===== src/rtl/uart_alu_pkg.sv =====
// Shared types and constants for the framed UART/ALU command controller.
// Holds the FSM state encoding, the frame start marker, status bit positions and opcodes.
package uart_alu_pkg;

   typedef enum logic [2:0] {
      IDLE      = 3'd0,
      GET_OP    = 3'd1,
      GET_A     = 3'd2,
      GET_B     = 3'd3,
      EXEC      = 3'd4,
      WAIT      = 3'd5,
      SEND_RES  = 3'd6,
      SEND_STAT = 3'd7
   } state_t;

   localparam logic [7:0] START_BYTE_DEFAULT = 8'hFF;

   localparam int STAT_ZERO    = 0;
   localparam int STAT_CARRY   = 1;
   localparam int STAT_TIMEOUT = 2;

   localparam logic [5:0] ADD = 6'h20;
   localparam logic [5:0] SUB = 6'h22;

   function automatic logic [7:0] status_byte(input logic timeout, input logic carry,
                                              input logic zero);
      logic [7:0] s;
      s               = 8'h00;
      s[STAT_TIMEOUT] = timeout;
      s[STAT_CARRY]   = carry;
      s[STAT_ZERO]    = zero;
      return s;
   endfunction

endpackage


===== src/rtl/frame_timeout_timer.sv =====
// Counts consecutive idle cycles inside a frame; expired flags the cycle on which
// the count has reached TIMEOUT_CYCLES-1 while still idle.
module frame_timeout_timer #(
   parameter int TIMEOUT_CYCLES = 1_000_000
) (
   input  logic clk,
   input  logic reset,
   input  logic clear,
   input  logic enable,
   output logic expired
);

   localparam int CNT_W = (TIMEOUT_CYCLES > 1) ? $clog2(TIMEOUT_CYCLES) : 1;
   localparam logic [CNT_W-1:0] LAST_CNT = CNT_W'(TIMEOUT_CYCLES - 1);

   logic [CNT_W-1:0] count_reg;

   always_ff @(posedge clk or posedge reset) begin
      if (reset) begin
         count_reg <= '0;
      end else if (clear) begin
         count_reg <= '0;
      end else if (enable && (count_reg != LAST_CNT)) begin
         count_reg <= count_reg + 1'b1;
      end
   end

   assign expired = enable && !clear && (count_reg == LAST_CNT);

endmodule


===== src/rtl/uart_alu_ctrl.sv =====
// Framed command controller: parses [START][OP][A][B] from the RX FIFO, runs one ALU
// operation and replies [RESULT bytes][STATUS]; partial frames are aborted on timeout.
module uart_alu_ctrl
   import uart_alu_pkg::*;
#(
   parameter int                 NB_BYTE        = 8,
   parameter int                 NB_OPERAND     = 16,
   parameter int                 NB_OP          = 6,
   parameter logic [NB_BYTE-1:0] START_BYTE     = START_BYTE_DEFAULT,
   parameter int                 ALU_LATENCY    = 1,
   parameter int                 TIMEOUT_CYCLES = 1_000_000
) (
   input  logic                  clk,
   input  logic                  reset,
   input  logic [NB_BYTE-1:0]    data_rx,
   input  logic                  empty_rx,
   output logic                  rd,
   input  logic                  tx_full,
   output logic                  wr_tx,
   output logic [NB_BYTE-1:0]    data_tx,
   output logic                  alu_start,
   output logic [NB_OP-1:0]      alu_op,
   output logic [NB_OPERAND-1:0] alu_a,
   output logic [NB_OPERAND-1:0] alu_b,
   input  logic [NB_OPERAND-1:0] alu_result,
   input  logic                  alu_carry,
   input  logic                  alu_zero,
   output logic                  busy,
   output logic                  err_timeout
);

   localparam int NBYTES = NB_OPERAND / NB_BYTE;
   localparam int IDX_W  = (NBYTES > 1) ? $clog2(NBYTES) : 1;
   localparam int LAT_W  = (ALU_LATENCY > 1) ? $clog2(ALU_LATENCY) : 1;
   localparam logic [IDX_W-1:0] LAST_IDX = IDX_W'(NBYTES - 1);
   localparam logic [LAT_W-1:0] LAST_LAT = LAT_W'(ALU_LATENCY - 1);

   state_t                  state;
   logic [IDX_W-1:0]        idx_reg;
   logic [LAT_W-1:0]        lat_reg;
   logic [NB_OP-1:0]        op_reg;
   logic [NB_OPERAND-1:0]   a_reg;
   logic [NB_OPERAND-1:0]   b_reg;
   logic [NB_OPERAND-1:0]   res_reg;
   logic [NB_BYTE-1:0]      status_reg;
   logic [NB_BYTE-1:0]      tx_hold_reg;
   logic                    err_reg;

   logic                    rx_phase;
   logic                    tx_phase;
   logic                    rd_en;
   logic                    wr_en;
   logic                    expired;
   logic                    timeout_abort;
   logic [NB_BYTE-1:0]      tx_byte;

   assign rx_phase = (state == GET_OP) || (state == GET_A) || (state == GET_B);
   assign tx_phase = (state == SEND_RES) || (state == SEND_STAT);

   // Handshakes are combinational so a byte is sampled in the cycle it is popped/written.
   assign rd_en = !reset && !empty_rx && ((state == IDLE) || rx_phase);
   assign wr_en = !reset && !tx_full && tx_phase;
   assign timeout_abort = rx_phase && !rd_en && expired;

   always_comb begin
      tx_byte = status_reg;
      if (state == SEND_RES) begin
         tx_byte = res_reg[idx_reg*NB_BYTE +: NB_BYTE];
      end
   end

   frame_timeout_timer #(
      .TIMEOUT_CYCLES(TIMEOUT_CYCLES)
   ) u_timer (
      .clk    (clk),
      .reset  (reset),
      .clear  (!rx_phase || !empty_rx),
      .enable (empty_rx),
      .expired(expired)
   );

   always_ff @(posedge clk or posedge reset) begin
      if (reset) begin
         state       <= IDLE;
         idx_reg     <= '0;
         lat_reg     <= '0;
         op_reg      <= '0;
         a_reg       <= '0;
         b_reg       <= '0;
         res_reg     <= '0;
         status_reg  <= '0;
         tx_hold_reg <= '0;
         err_reg     <= 1'b0;
      end else begin
         err_reg <= 1'b0;
         if (wr_en) begin
            tx_hold_reg <= tx_byte;
         end
         if (timeout_abort) begin
            status_reg <= NB_BYTE'(status_byte(1'b1, 1'b0, 1'b0));
            err_reg    <= 1'b1;
            idx_reg    <= '0;
            state      <= SEND_STAT;
         end else begin
            case (state)
               IDLE: begin
                  if (rd_en && (data_rx == START_BYTE)) begin
                     idx_reg <= '0;
                     state   <= GET_OP;
                  end
               end
               GET_OP: begin
                  if (rd_en) begin
                     op_reg  <= data_rx[NB_OP-1:0];
                     idx_reg <= '0;
                     state   <= GET_A;
                  end
               end
               GET_A: begin
                  if (rd_en) begin
                     a_reg[idx_reg*NB_BYTE +: NB_BYTE] <= data_rx;
                     if (idx_reg == LAST_IDX) begin
                        idx_reg <= '0;
                        state   <= GET_B;
                     end else begin
                        idx_reg <= idx_reg + 1'b1;
                     end
                  end
               end
               GET_B: begin
                  if (rd_en) begin
                     b_reg[idx_reg*NB_BYTE +: NB_BYTE] <= data_rx;
                     if (idx_reg == LAST_IDX) begin
                        idx_reg <= '0;
                        state   <= EXEC;
                     end else begin
                        idx_reg <= idx_reg + 1'b1;
                     end
                  end
               end
               EXEC: begin
                  lat_reg <= '0;
                  state   <= WAIT;
               end
               WAIT: begin
                  if (lat_reg == LAST_LAT) begin
                     res_reg    <= alu_result;
                     status_reg <= NB_BYTE'(status_byte(1'b0, alu_carry, alu_zero));
                     idx_reg    <= '0;
                     state      <= SEND_RES;
                  end else begin
                     lat_reg <= lat_reg + 1'b1;
                  end
               end
               SEND_RES: begin
                  if (!tx_full) begin
                     if (idx_reg == LAST_IDX) begin
                        idx_reg <= '0;
                        state   <= SEND_STAT;
                     end else begin
                        idx_reg <= idx_reg + 1'b1;
                     end
                  end
               end
               SEND_STAT: begin
                  if (!tx_full) begin
                     state <= IDLE;
                  end
               end
               default: state <= IDLE;
            endcase
         end
      end
   end

   assign rd          = rd_en;
   assign wr_tx       = wr_en;
   assign data_tx     = wr_en ? tx_byte : tx_hold_reg;
   assign alu_start   = (state == EXEC);
   assign alu_op      = op_reg;
   assign alu_a       = a_reg;
   assign alu_b       = b_reg;
   assign busy        = (state != IDLE);
   assign err_timeout = err_reg;

endmodule


===== config.mk =====
export PLATFORM = asap7
export DESIGN_NAME = uart_alu_ctrl
export DESIGN_NICKNAME = d
export VERILOG_FILES = /design/src/rtl/uart_alu_pkg.sv /design/src/rtl/frame_timeout_timer.sv /design/src/rtl/uart_alu_ctrl.sv
export SDC_FILE = /design/constraint.sdc
export NUM_CORES = 1
export LEC_CHECK = 0
export BUFFER_PORTS_ARGS = -buffer_cell BUFx2_ASAP7_75t_R
export CORE_MARGIN = 0.75
export CORE_UTILIZATION = 60
export CORNER = BC
export CTS_BUF_LIST = BUFx2_ASAP7_75t_R BUFx4_ASAP7_75t_R BUFx8_ASAP7_75t_R
export DETAILED_ROUTE_END_ITERATION = 8
export HOLD_SLACK_MARGIN = 12.0
export PLACE_DENSITY = 0.87
export SYNTH_ARGS = -nofsm -noshare
export SYNTH_HDL_FRONTEND = slang
export SYNTH_SLANG_ARGS = --single-unit

===== constraint.sdc =====
# times in ps, capacitances in fF
create_clock -name clk -period 554 [get_ports clk]
set_input_delay 83.1 -clock clk [delete_from_list [all_inputs] [get_ports clk]]
set_output_delay 83.1 -clock clk [all_outputs]
set_load 3 [all_outputs]

# Word level (Yosys, flattened, before mapping)
# Cells that the tools add are included.
# word_totals
regBits	96
output_inout_bits	51
elab_cells	110
in_bits	30
# classes
bitwise_logic	2
mux	32
eq_ne	22
n_shift	3
n_reduce_logical	36
n_addsub	4
# op_table
op	n
20-bit two-way mux	2
8-bit two-way mux	5
4-bit negation with 34-bit output	1
8-bit by 34-bit variable shift with 16-bit output, first input constant	1
8-bit by 34-bit indexed part select with 16-bit output	1
3-bit two-way mux	11
16-bit bitwise mux	2
3-bit inequality test, second input constant	9
3-bit one-hot mux with 8 select lines	1
20-bit by 1-bit adder with 20-bit output, second input constant	1
20-bit equality test, second input constant	1
20-bit inequality test, second input constant	1
16-bit by 5-bit indexed part select with 8-bit output	1
3-bit equality test, second input constant	4
3-bit AND reduction	4
1-bit logical AND	10
10-bit AND reduction	1
1-bit two-way mux	9
8-bit equality test, second input constant	1
3-bit by 2-bit equality test with 1-bit output, second input constant	2
1-bit logical NOT	6
6-bit AND reduction	1
2-bit nonzero test	3
6-bit nonzero test	1
other kinds (13)	20

# Logic depth before layout (Yosys ltp)
# Gate-level depths: netlist (run 1).
# depth
depth_word	11
depth_mapped	7
mapped_depth_nobuf	5

# Cells and area by module
# Synthesis (run 1) repeated with hierarchy kept, for this count alone.
# unflattened
cells_unflattened	456
area_unflattened_um2	66.747
# by_module_without_submodules
module	seq_area_each_um2	cells_per_inst	area_each_um2	instances
uart_alu_ctrl	26.536	338	49.120	1
frame_timeout_timer	7.582	118	17.627	1

# Least setup slack after synthesis (run 1)
# No wires, ideal clock.
# synth_timing
kind	input -> output
startpoint	input tx_full
endpoint	output data_tx[0]
arrival_time_ps	192.2
slack_ps	278.7
required_time_ps	470.9
stages	4
n_path_buf	1
path_cell_list	OR4x1 > BUFx2 > INVx1 > OA21x2
# synth_via
elab_chain_len	4
# synth_rtl
item	line	text
start, declared	uart_alu_ctrl.sv:18	input logic tx_full,
1-bit logical NOT	-	
1-bit logical AND (2 in series)	uart_alu_ctrl.sv:62	assign wr_en = !reset && !tx_full && tx_phase;
named net wr_tx	uart_alu_ctrl.sv:19	output logic wr_tx,
8-bit two-way mux	uart_alu_ctrl.sv:178	assign data_tx = wr_en ? tx_byte : tx_hold_reg;
end, declared	uart_alu_ctrl.sv:20	output logic [NB_BYTE-1:0] data_tx,
# The timed path passes the listed nets, and every way through them passes these cells.

# Final worst setup path (run 1)
# layout_timing
startpoint	register state[2]
endpoint	output data_tx[2]
# layout_via
elab_chain_len	4
elab_cells_between_ends	6
classes_between	eq/ne (2); mux (2); reduce/logical (2)
# layout_rtl
item	line	text
start, declared	uart_alu_ctrl.sv:38	state_t state;
start signal, assigned	uart_alu_ctrl.sv:84	state <= IDLE;
start signal, assigned	uart_alu_ctrl.sv:103	state <= SEND_STAT;
start signal, assigned	uart_alu_ctrl.sv:109	state <= GET_OP;
3-bit equality test (on tied branches)	uart_alu_ctrl.sv:58, uart_alu_ctrl.sv:67	
1-bit logical OR	uart_alu_ctrl.sv:58	assign tx_phase = (state == SEND_RES) || (state == SEND_STAT);
1-bit logical AND	uart_alu_ctrl.sv:62	
8-bit two-way mux *	uart_alu_ctrl.sv:178	
# Mark *: on every way between the ends. The rest lies on a longest branch, timed or not.

==> flow_metrics.env, run 1 <==
export IMPL_drive_gt1_share_pct=32.94
export IMPL_timing_rr_start="state[1]"
export IMPL_cp_data_required_time_ps=471
export IMPL_yosys_warnings=1
export IMPL_layout_nets=624
export IMPL_path_cells="OR4x1, INVx1, OA21x2, BUFx2"
export IMPL_setup_violations=0
export IMPL_ys_async_sr_fraction_pct=100.0
export IMPL_cts_buffers=9
export IMPL_clk_pin_slew_ps=32
export IMPL_yosysSeqAreaShare_pct=53.05
export IMPL_track_usage_pct=10.65
export IMPL_cts_sinks=90
export IMPL_vias=4397
export IMPL_dp_hpwl_um=855.5
export IMPL_r2r_end="res_reg[15]"
export IMPL_die_area_um2=140.5
export IMPL_tightest_slew_ps=234.6
export IMPL_synth_cell_types=33
export IMPL_cp_end_kind="output port"
export IMPL_routed_wl_m3_um=585
export IMPL_synth_fa_ha_area_share_pct=0
export IMPL_grt_max_degree=51
export IMPL_cp_max_fo=12
export IMPL_min_path_type="reg -> reg"
export IMPL_register_area_um2=34.12
export IMPL_postCtsSetupBuffers=0
export IMPL_synth_compound_area_share_pct=16.64
export IMPL_netlist_area_um2=64.31
export IMPL_place_inst=659
export IMPL_worstSetupPathType="reg -> out"
export IMPL_grt_overflow=0
export IMPL_die_h_um=11.85
export IMPL_outcome="finished clean"
export IMPL_slowest_delay_ps=79
export IMPL_wl_m2_um=400
export IMPL_fillers=543
export IMPL_worstHoldPathCells=1
export IMPL_critPathSlowestCell="DFFASRHQNx1"
export IMPL_top_level_ports=81
export IMPL_drt_iter0_markers=103
export IMPL_startpoint="state[2]"
export IMPL_hold_ws_ps=37.36
export IMPL_ys_ff_latch=90
export IMPL_cp_depth=4
export IMPL_diodes=0
export IMPL_multiInputGateArea_um2=25.43
export IMPL_htree_levels=3
export IMPL_port_buffers=80
export IMPL_drc_errors=0
export IMPL_wl_per_cell_um=1.728
export IMPL_arrival_ps=265
export IMPL_ant_nets=0
export IMPL_dr_wl_m4_um=142
export IMPL_cts_hold_buf=0
export IMPL_fmax_ghz=2.873
export IMPL_final_cell_count_no_fill=674
export IMPL_ctsResizeCount=0
export IMPL_setup_tns_ps=0
export IMPL_critPathCapture="data_tx[2]"
export IMPL_max_slew_margin_pct=26.67
export IMPL_synth_xor_area_share_pct=1.496
export IMPL_root_buffer="BUFx2"
export IMPL_largest_register_ffs=20
export IMPL_cts_path_max_buffers=2
export IMPL_viasPerCell=6.524
export IMPL_power_w=0.0009975
export IMPL_die_width_um=11.85
export IMPL_grt_pass1_vias=4069
export IMPL_avgSynthCellArea_um2=0.1475
export IMPL_max_vdd_ir_drop_uv=4939
export IMPL_cts_tree="done"
export IMPL_maxSlewViolCount=0
export IMPL_cellPowerDensity_nw_per_um2=13180
export IMPL_core_region_area_um2=105.8
export IMPL_cp_num_buf_inv=2
export IMPL_fin_util_pct=71.53
export IMPL_cp_start_kind="flip-flop"
export IMPL_p_leak_nw=36.71
export IMPL_synthSimpleGateAreaFrac_pct=21.40
export IMPL_synthCells=436
export IMPL_r2r_slack_ps=288
export IMPL_reg2reg_depth=4
export IMPL_fin_worst_skew_ps=4.614
export IMPL_rows=38
export IMPL_synth_comb_area_leader="simple AND/OR/NAND/NOR gates"
export IMPL_grt_setup_unrepaired="false"
export IMPL_finalWirelength_um=1165
export IMPL_layout_min_cycle_time_ps=348.0
export IMPL_synth_ff_type="DFFASRHQNx1"
export IMPL_cap_violations=0
export IMPL_finalCritPeriodShare_pct=62.82
export IMPL_clk_latency_ps=49
export IMPL_grt_pass1_wl_um=1914
export IMPL_layout_area_overhead_vs_synth_pct=17.71
export IMPL_firstDrtPassIters=3
export IMPL_cp_top_family="flip-flops"
export IMPL_initial_core_util_pct=60.77
export IMPL_gp_congestion=0.5458
export IMPL_final_hold_viol_count=0
==> kinds of logic after synthesis <==
family	count (synthesis)
simple gates	150
compound gates	102
flops	90
buf+inv	87
xor+xnor	6
other cells	1
==> cell type report <==
class / instances / share of cell area, %
clock buffers: 11 / 1.194
clock inverters: 4 / 0.4430
inverters: 64 / 3.756
multi-input cells: 258 / 33.59
flip-flops and latches: 90 / 45.07
well taps: 76 / 2.928
tie cells: 90 / 5.200
repair buffers: 81 / 7.820
==> placed cells by master, fill, tap and decap left out, types with 3 or more instances in the layout <==
cell,synthesis,layout
NAND2x1,69,69
AO21x1,15,15
OR2x2,5,5
DFFASRHQNx1,90,90
AND2x2,9,9
XNOR2x2,3,3
OA211x2,8,8
AND4x1,4,4
AND3x1,10,10
OR4x1,8,8
AOI21x1,8,8
BUFx2,18,90
AND3x2,3,3
OR3x1,19,19
TIEHIx1,1,90
NOR2x1,12,12
XOR2x2,3,3
OA21x2,60,60
OAI21x1,9,9
INVx3,1,3
INVx1,63,62
==> how the worst min path moves through the flow <==
stage	start	to	slack, ps
after floorplan	u_timer.count_reg[17]	u_timer.count_reg[17]	40
after global placement	tx_hold_reg[4]	tx_hold_reg[4]	37
after detailed placement	tx_hold_reg[7]	tx_hold_reg[7]	37
after CTS	tx_hold_reg[7]	tx_hold_reg[7]	37
after global routing	tx_hold_reg[7]	tx_hold_reg[7]	39
final	tx_hold_reg[7]	tx_hold_reg[7]	37
==> metrics by stage <==
stage / setup WS [ps] / instance area, um^2
detailed placement: 244.8 / 74.46
global route: 194.6 / 75.70
finish: 206.0 / 75.70
global placement: 247.3 / 74.46
floorplan: 278.7 / 68.21
CTS: 206.2 / 75.70
==> worst reg2reg max path: stages (launching register included) <==
cell	delay (ps)
DFFASRHQNx1	63
INVx1	23
OR3x1	100
NAND2x1	47
OA21x2	20
==> cell usage after synthesis (2+ instances only) <==
library cell  count  area (um^2)
BUFx6f            2       0.2916
BUFx3             2       0.1750
OR5x1             2       0.2333
OR4x2             2       0.2333
OA21x2           60        6.124
AO21x1           15        1.312
OR2x2             5       0.4374
OR3x2             2       0.2041
OR4x1             8       0.8165
AOI21x1           8       0.9331
XOR2x2            3       0.4811
NAND3x1           2       0.3208
XNOR2x2           3       0.4811
AND3x2            3       0.3062
OAI21x1           9        1.050
BUFx2            18        1.312
OA211x2           8       0.9331
AND3x1           10       0.8748
NAND2x1          69        6.036
OR3x1            19        1.662
NOR2x1           12        1.050
AND4x1            4       0.4082
DFFASRHQNx1      90        34.12
AND2x2            9       0.7873
INVx1            63        2.756
==> routing by layer <==
layer  vias up  GRT usage (%)  share of wire [%]
M1        1632              -                  -
M2        2400          24.69                 34
M3         321          21.47                 50
M4          44          2.792                 12
M5           0          3.770                3.3
M6           0              0                  0
M7           -              0                  0
==> power breakdown <==
part,internal [W],leakage (nW),switching (W)
combinational,0.000229,25.3,0.000224
clock,0.0000372,0.832,0.0000830
sequential,0.000348,10.6,0.0000764
Power figures use the tool's default switching activity.
==> inputs of run 2 (changes only) <==
--- a/config.mk
+++ b/config.mk
@@ -7,12 +7,12 @@
 export LEC_CHECK = 0
 export BUFFER_PORTS_ARGS = -buffer_cell BUFx2_ASAP7_75t_R
 export CORE_MARGIN = 0.75
-export CORE_UTILIZATION = 60
+export CORE_UTILIZATION = 59
 export CORNER = BC
 export CTS_BUF_LIST = BUFx2_ASAP7_75t_R BUFx4_ASAP7_75t_R BUFx8_ASAP7_75t_R
 export DETAILED_ROUTE_END_ITERATION = 8
 export HOLD_SLACK_MARGIN = 12.0
-export PLACE_DENSITY = 0.87
+export PLACE_DENSITY = 0.86
 export SYNTH_ARGS = -nofsm -noshare
 export SYNTH_HDL_FRONTEND = slang
 export SYNTH_SLANG_ARGS = --single-unit
==> constraint.sdc (replaced) <==
# times in ps, capacitances in fF
create_clock -name clk -period 340 [get_ports clk]
set_input_delay 51 -clock clk [delete_from_list [all_inputs] [get_ports clk]]
set_output_delay 51 -clock clk [all_outputs]
set_load 3 [all_outputs]
==> run 2 against run 1 <==
Net effect:
- utilization is 0.55 points higher
- clock power rose by 68%
- cell area up 1.8%
- critical path depth is the same
- via count down 0.32%
==> flow_metrics.env, run 2 (same netlist as run 1, synthesis figures left out) <==
export IMPL_maxSlewViolCount=0
export IMPL_cts_path_max_buffers=2
export IMPL_cts_buffers=9
export IMPL_ctsResizeCount=0
export IMPL_cp_data_required_time_ps=289
export IMPL_register_area_um2=34.12
export IMPL_gp_congestion=0.5322
export IMPL_slowest_delay_ps=79
export IMPL_vias=4383
export IMPL_drive_gt1_share_pct=34.90
export IMPL_setup_violations=0
export IMPL_diodes=0
export IMPL_drc_errors=0
export IMPL_initial_core_util_pct=60.14
export IMPL_fin_worst_skew_ps=5.407
export IMPL_grt_setup_unrepaired="false"
export IMPL_grt_max_degree=58
export IMPL_fillers=545
export IMPL_layout_area_overhead_vs_synth_pct=19.86
export IMPL_viasPerCell=6.334
export IMPL_tightest_slew_ps=106.8
export IMPL_critPathSlowestCell="DFFASRHQNx1"
export IMPL_finalCritPeriodShare_pct=92.66
export IMPL_die_area_um2=142.6
export IMPL_startpoint="state[2]"
export IMPL_grt_pass1_vias=4029
export IMPL_dp_hpwl_um=807.7
export IMPL_layout_nets=641
export IMPL_power_w=0.001629
export IMPL_cap_violations=0
export IMPL_finalWirelength_um=1122
export IMPL_clk_latency_ps=50
export IMPL_track_usage_pct=10.07
export IMPL_root_buffer="BUFx2"
export IMPL_path_cells="OR4x1, INVx1, OA21x2, BUFx2"
export IMPL_arrival_ps=264
export IMPL_most_common_layout_cells="BUFx2, DFFASRHQNx1, TIEHIx1"
export IMPL_cp_end_kind="output port"
export IMPL_min_path_type="in -> reg"
export IMPL_setup_tns_ps=0
export IMPL_cp_start_kind="flip-flop"
export IMPL_top_level_ports=81
export IMPL_largest_register_ffs=20
export IMPL_hp_start="alu_zero"
export IMPL_multiInputGateArea_um2=25.43
export IMPL_rows=38
export IMPL_worstSetupPathType="reg -> out"
export IMPL_max_slew_margin_pct=66.61
export IMPL_clk_pin_slew_ps=31
export IMPL_layout_commonest_cell="BUFx2"
export IMPL_final_hold_viol_count=0
export IMPL_core_region_area_um2=106.9
export IMPL_cts_tree="done"
export IMPL_outcome="finished clean"
export IMPL_cp_max_fo=12
export IMPL_grt_pass1_wl_um=1856
export IMPL_layout_min_cycle_time_ps=315.1
export IMPL_ant_nets=0
export IMPL_cellPowerDensity_nw_per_um2=21140
export IMPL_port_buffers=80
export IMPL_drt_iter0_markers=120
export IMPL_cts_sinks=90
export IMPL_fmax_ghz=3.174
export IMPL_timing_rr_start="state[0]"
export IMPL_p_leak_nw=37.64
export IMPL_htree_levels=3
export IMPL_max_vdd_ir_drop_uv=8979
export IMPL_die_h_um=11.94
export IMPL_die_width_um=11.94
export IMPL_grt_overflow=0
export IMPL_firstDrtPassIters=3
export IMPL_wl_per_cell_um=1.621
==> run 2: cell types whose count changed in the layout (fill, tap and decap cells not counted) <==
| cell | delta |
|---|---|
| BUFx6f | +1 |
| INVx4 | +1 |
| INVx2 | +1 |
| BUFx2 | +15 |
==> run 2: metal layers <==
layer | global-route usage [%] | vias to the layer above | routed length, um
M7 | 0 | - | 0
M6 | 0 | 0 | 0
M5 | 2.355 | 0 | 23
M4 | 3.454 | 35 | 127
M3 | 19.62 | 270 | 549
M2 | 24.51 | 2411 | 422
M1 | - | 1667 | -
==> run 2: cell type report <==
type	count	area share, %
clock buffer	10	1.078
tie	90	5.107
sequential	90	44.26
timing repair buffer	98	9.381
multi-input combinational	258	32.99
clock inverter	6	0.6242
inverter	64	3.688
tap	76	2.875
==> run 2: path summary, 6_finish.rpt <==
check	endpoint	slack, ps	cells past startpoint
min reg2reg	tx_hold_reg[3]	37	1
max reg2reg	u_timer.count_reg[3]	82	5
min in group asynchronous	u_timer.count_reg[9]	25	2
min	status_reg[0]	18	2
max	data_tx[0]	25	4
max in group asynchronous	tx_hold_reg[3]	224	3
==> run 2: power breakdown <==
part | switching [W] | internal [W] | total, W
logic | 0.000364 | 0.000374 | 0.000738
clock network | 0.000141 | 0.0000602 | 0.000201
registers | 0.000124 | 0.000566 | 0.000690
==> run 2: timing repair <==
action,4_1_cts,5_1_grt
hold endpoints to repair,8,8
setup buffers,0,0
hold buffers,8,8
endpoints found under the setup margin,0,0
==> run 2: through the flow <==
| step | area, um^2 | setup WS, ps | hold WS (ps) | std cells | utilization, % |
|---|---|---|---|---|---|
| detailed placement | 74.61 | 82.78 | 36.64 | 660 | 69.77 |
| finish | 77.08 | 24.95 | 18.01 | 692 | 72.09 |
| global route | 77.08 | 14.15 | 12.87 | 692 | 72.09 |
| CTS | 76.50 | 25.22 | 12.00 | 684 | 71.54 |
| floorplan | 68.21 | 112.5 | 40.16 | 525 | - |
| global placement | 74.61 | 86.24 | 36.64 | 660 | 69.77 |
==> run 2: critical path, delay by kind of cell (launching register included) <==
| family | cells | cell delay (ps) |
|---|---|---|
| DFF | 1 | 79 |
| buffers and inverters | 2 | 56 |
| and+or+nand+nor | 1 | 53 |
| AOI/OAI and AO/OA | 1 | 25 |
==> inputs of run 3 (changes only) <==
--- a/config.mk
+++ b/config.mk
@@ -6,13 +6,16 @@
 export NUM_CORES = 1
 export LEC_CHECK = 0
 export BUFFER_PORTS_ARGS = -buffer_cell BUFx2_ASAP7_75t_R
+export CELL_PAD_IN_SITES_DETAIL_PLACEMENT = 1
+export CELL_PAD_IN_SITES_GLOBAL_PLACEMENT = 1
 export CORE_MARGIN = 0.75
-export CORE_UTILIZATION = 59
+export CORE_UTILIZATION = 47
 export CORNER = BC
 export CTS_BUF_LIST = BUFx2_ASAP7_75t_R BUFx4_ASAP7_75t_R BUFx8_ASAP7_75t_R
 export DETAILED_ROUTE_END_ITERATION = 8
 export HOLD_SLACK_MARGIN = 12.0
-export PLACE_DENSITY = 0.86
+export PLACE_DENSITY = 0.85
+export RECOVER_POWER = 100
 export SYNTH_ARGS = -nofsm -noshare
 export SYNTH_HDL_FRONTEND = slang
 export SYNTH_SLANG_ARGS = --single-unit
==> run 3 against run 2 <==
Net effect:
- via count down 0.30%
- power increased by 1.7%
- highest routed layer unchanged
- critical path depth unchanged
- critical endpoint is now data_tx[1]
==> flow_metrics.env, run 3 (same netlist as run 1, synthesis figures left out) <==
export IMPL_outcome="finished clean"
export IMPL_ctsResizeCount=0
export IMPL_hp_start="alu_result[14]"
export IMPL_postCtsSetupBuffers=0
export IMPL_dr_wl_m4_um=98
export IMPL_diodes=0
export IMPL_slowest_delay_ps=77
export IMPL_wl_m2_um=498
export IMPL_die_width_um=13.20
export IMPL_cts_buffers=9
export IMPL_cp_top_family="flip-flops"
export IMPL_setup_tns_ps=0
export IMPL_fin_worst_skew_ps=3.549
export IMPL_grt_setup_unrepaired="false"
export IMPL_fillers=949
export IMPL_switchingPower_w=0.0006236
export IMPL_dp_hpwl_um=934.6
export IMPL_layout_commonest_cell="BUFx2"
export IMPL_max_vdd_ir_drop_uv=4552
export IMPL_rows=43
export IMPL_r2r_slack_ps=86
export IMPL_power_frac_seq_pct=41.8
export IMPL_maxSlewViolCount=0
export IMPL_root_buffer="BUFx4"
export IMPL_cts_sinks=90
export IMPL_clock_power_share_pct=13.5
export IMPL_reg2reg_depth=5
export IMPL_drt_iter0_markers=159
export IMPL_track_usage_pct=9.195
export IMPL_die_area_um2=174.2
export IMPL_p_leak_nw=37.33
export IMPL_cp_max_fo=12
export IMPL_clk_latency_ps=49
export IMPL_cp_start_kind="flip-flop"
export IMPL_timing_rr_start="state[1]"
export IMPL_grt_overflow=0
export IMPL_most_common_layout_cells="BUFx2, DFFASRHQNx1, TIEHIx1"
export IMPL_drive_gt1_share_pct=33.77
export IMPL_layout_nets=632
export IMPL_final_hold_viol_count=0
export IMPL_port_buffers=80
export IMPL_min_to="res_reg[14]"
export IMPL_critPathSlowestCell="DFFASRHQNx1"
export IMPL_finalWirelength_um=1273
export IMPL_hold_ws_ps=15.53
export IMPL_layout_min_cycle_time_ps=311.7
export IMPL_r2r_end="res_reg[4]"
export IMPL_path_cells="OR4x1, INVx1, OA21x2, BUFx2"
export IMPL_cp_num_buf_inv=2
export IMPL_cp_end_kind="output port"
export IMPL_routed_wl_m3_um=633
export IMPL_die_h_um=13.20
export IMPL_cp_data_required_time_ps=289
export IMPL_finalCritPeriodShare_pct=91.69
export IMPL_ant_nets=0
export IMPL_drc_errors=0
export IMPL_tightest_slew_ps=234.7
export IMPL_min_path_type="in -> reg"
export IMPL_viasPerCell=6.306
export IMPL_initial_core_util_pct=47.49
export IMPL_setup_violations=0
export IMPL_cts_hold_buf=0
export IMPL_switching_share_pct=37.63
export IMPL_max_slew_margin_pct=26.66
export IMPL_largest_register_ffs=20
export IMPL_gp_congestion=0.5559
export IMPL_wl_per_cell_um=1.837
export IMPL_internal_power_w=0.001033
export IMPL_top_level_ports=81
export IMPL_vias=4370
export IMPL_core_region_area_um2=135.4
export IMPL_worstSetupPathType="reg -> out"
export IMPL_grt_pass1_vias=4190
export IMPL_pwr_share_comb_pct=44.7
export IMPL_cap_violations=0
export IMPL_htree_levels=3
export IMPL_cts_path_max_buffers=2
export IMPL_arrival_ps=261
export IMPL_cts_tree="done"
export IMPL_grt_pass1_wl_um=2064
export IMPL_layout_area_overhead_vs_synth_pct=19.47
export IMPL_firstDrtPassIters=3
export IMPL_fmax_ghz=3.208
export IMPL_worstHoldPathCells=2
export IMPL_cellPowerDensity_nw_per_um2=21570
export IMPL_clk_pin_slew_ps=19
export IMPL_grt_max_degree=54
-- run 3: cell types whose count changed in the layout (fill, tap and decap cells not counted), sizes merged --
cell,delta
INV,-4
BUF,-5
-- run 3: power groups by stage --
stage	clock, W	sequential [W]	combinational, W
finish	0.000225	0.000692	0.000740
detailed placement	0	0.000703	0.000743
floorplan	0	0.000668	0.000629
CTS	0.000227	0.000693	0.000746
global placement	0	0.000700	0.000733
global route	0.000239	0.000703	0.000777
-- run 3: how the worst max path moves through the flow --
stage,start,end,slack [ps],cells after the start
final,state[2],data_tx[1],28,4
after global routing,state[2],data_tx[0],17,4
after CTS,state[2],data_tx[1],28,4
after detailed placement,state[2],data_tx[1],83,4
after global placement,state[2],data_tx[0],86,4
after floorplan,state[2],data_tx[0],112,5
-- run 3: final cells by class --
type | instances | area [um^2] | area share, %
clock inverters | 2 | 0.1458 | 0.1898
inverters | 64 | 2.829 | 3.681
well taps | 86 | 2.508 | 3.264
tie cells | 90 | 3.937 | 5.123
flip-flops and latches | 90 | 34.12 | 44.40
multi-input cells | 258 | 25.43 | 33.09
clock buffers | 14 | 1.385 | 1.803
repair buffers | 89 | 6.488 | 8.444
-- run 3: worst reg2reg max path, stage delays in order (launching register included) --
cell         delay [ps]
DFFASRHQNx1          62
INVx1                24
OR3x1                59
BUFx2                55
NAND2x1              23
OA21x2               18
-- run 3: per-layer routing --
layer	global-route usage [%]	share of wire [%]	vias to the layer above
M6	0	0	0
M5	3.766	3.4	0
M2	21.12	39	2466
M4	2.499	7.7	47
M1	-	-	1649
M3	17.99	50	208
M7	0	0	-
-- run 3: through the flow --
step	util (%)	setup WS [ps]	instances	cell area [um^2]	total power [W]
finish	56.74	28.27	693	76.84	0.001657
floorplan	-	112.5	525	68.21	0.001296
global placement	55.35	85.82	670	74.96	0.001433
CTS	56.48	27.73	686	76.49	0.001667
global route	56.74	17.49	693	76.84	0.001719
detailed placement	55.35	83.04	670	74.96	0.001446
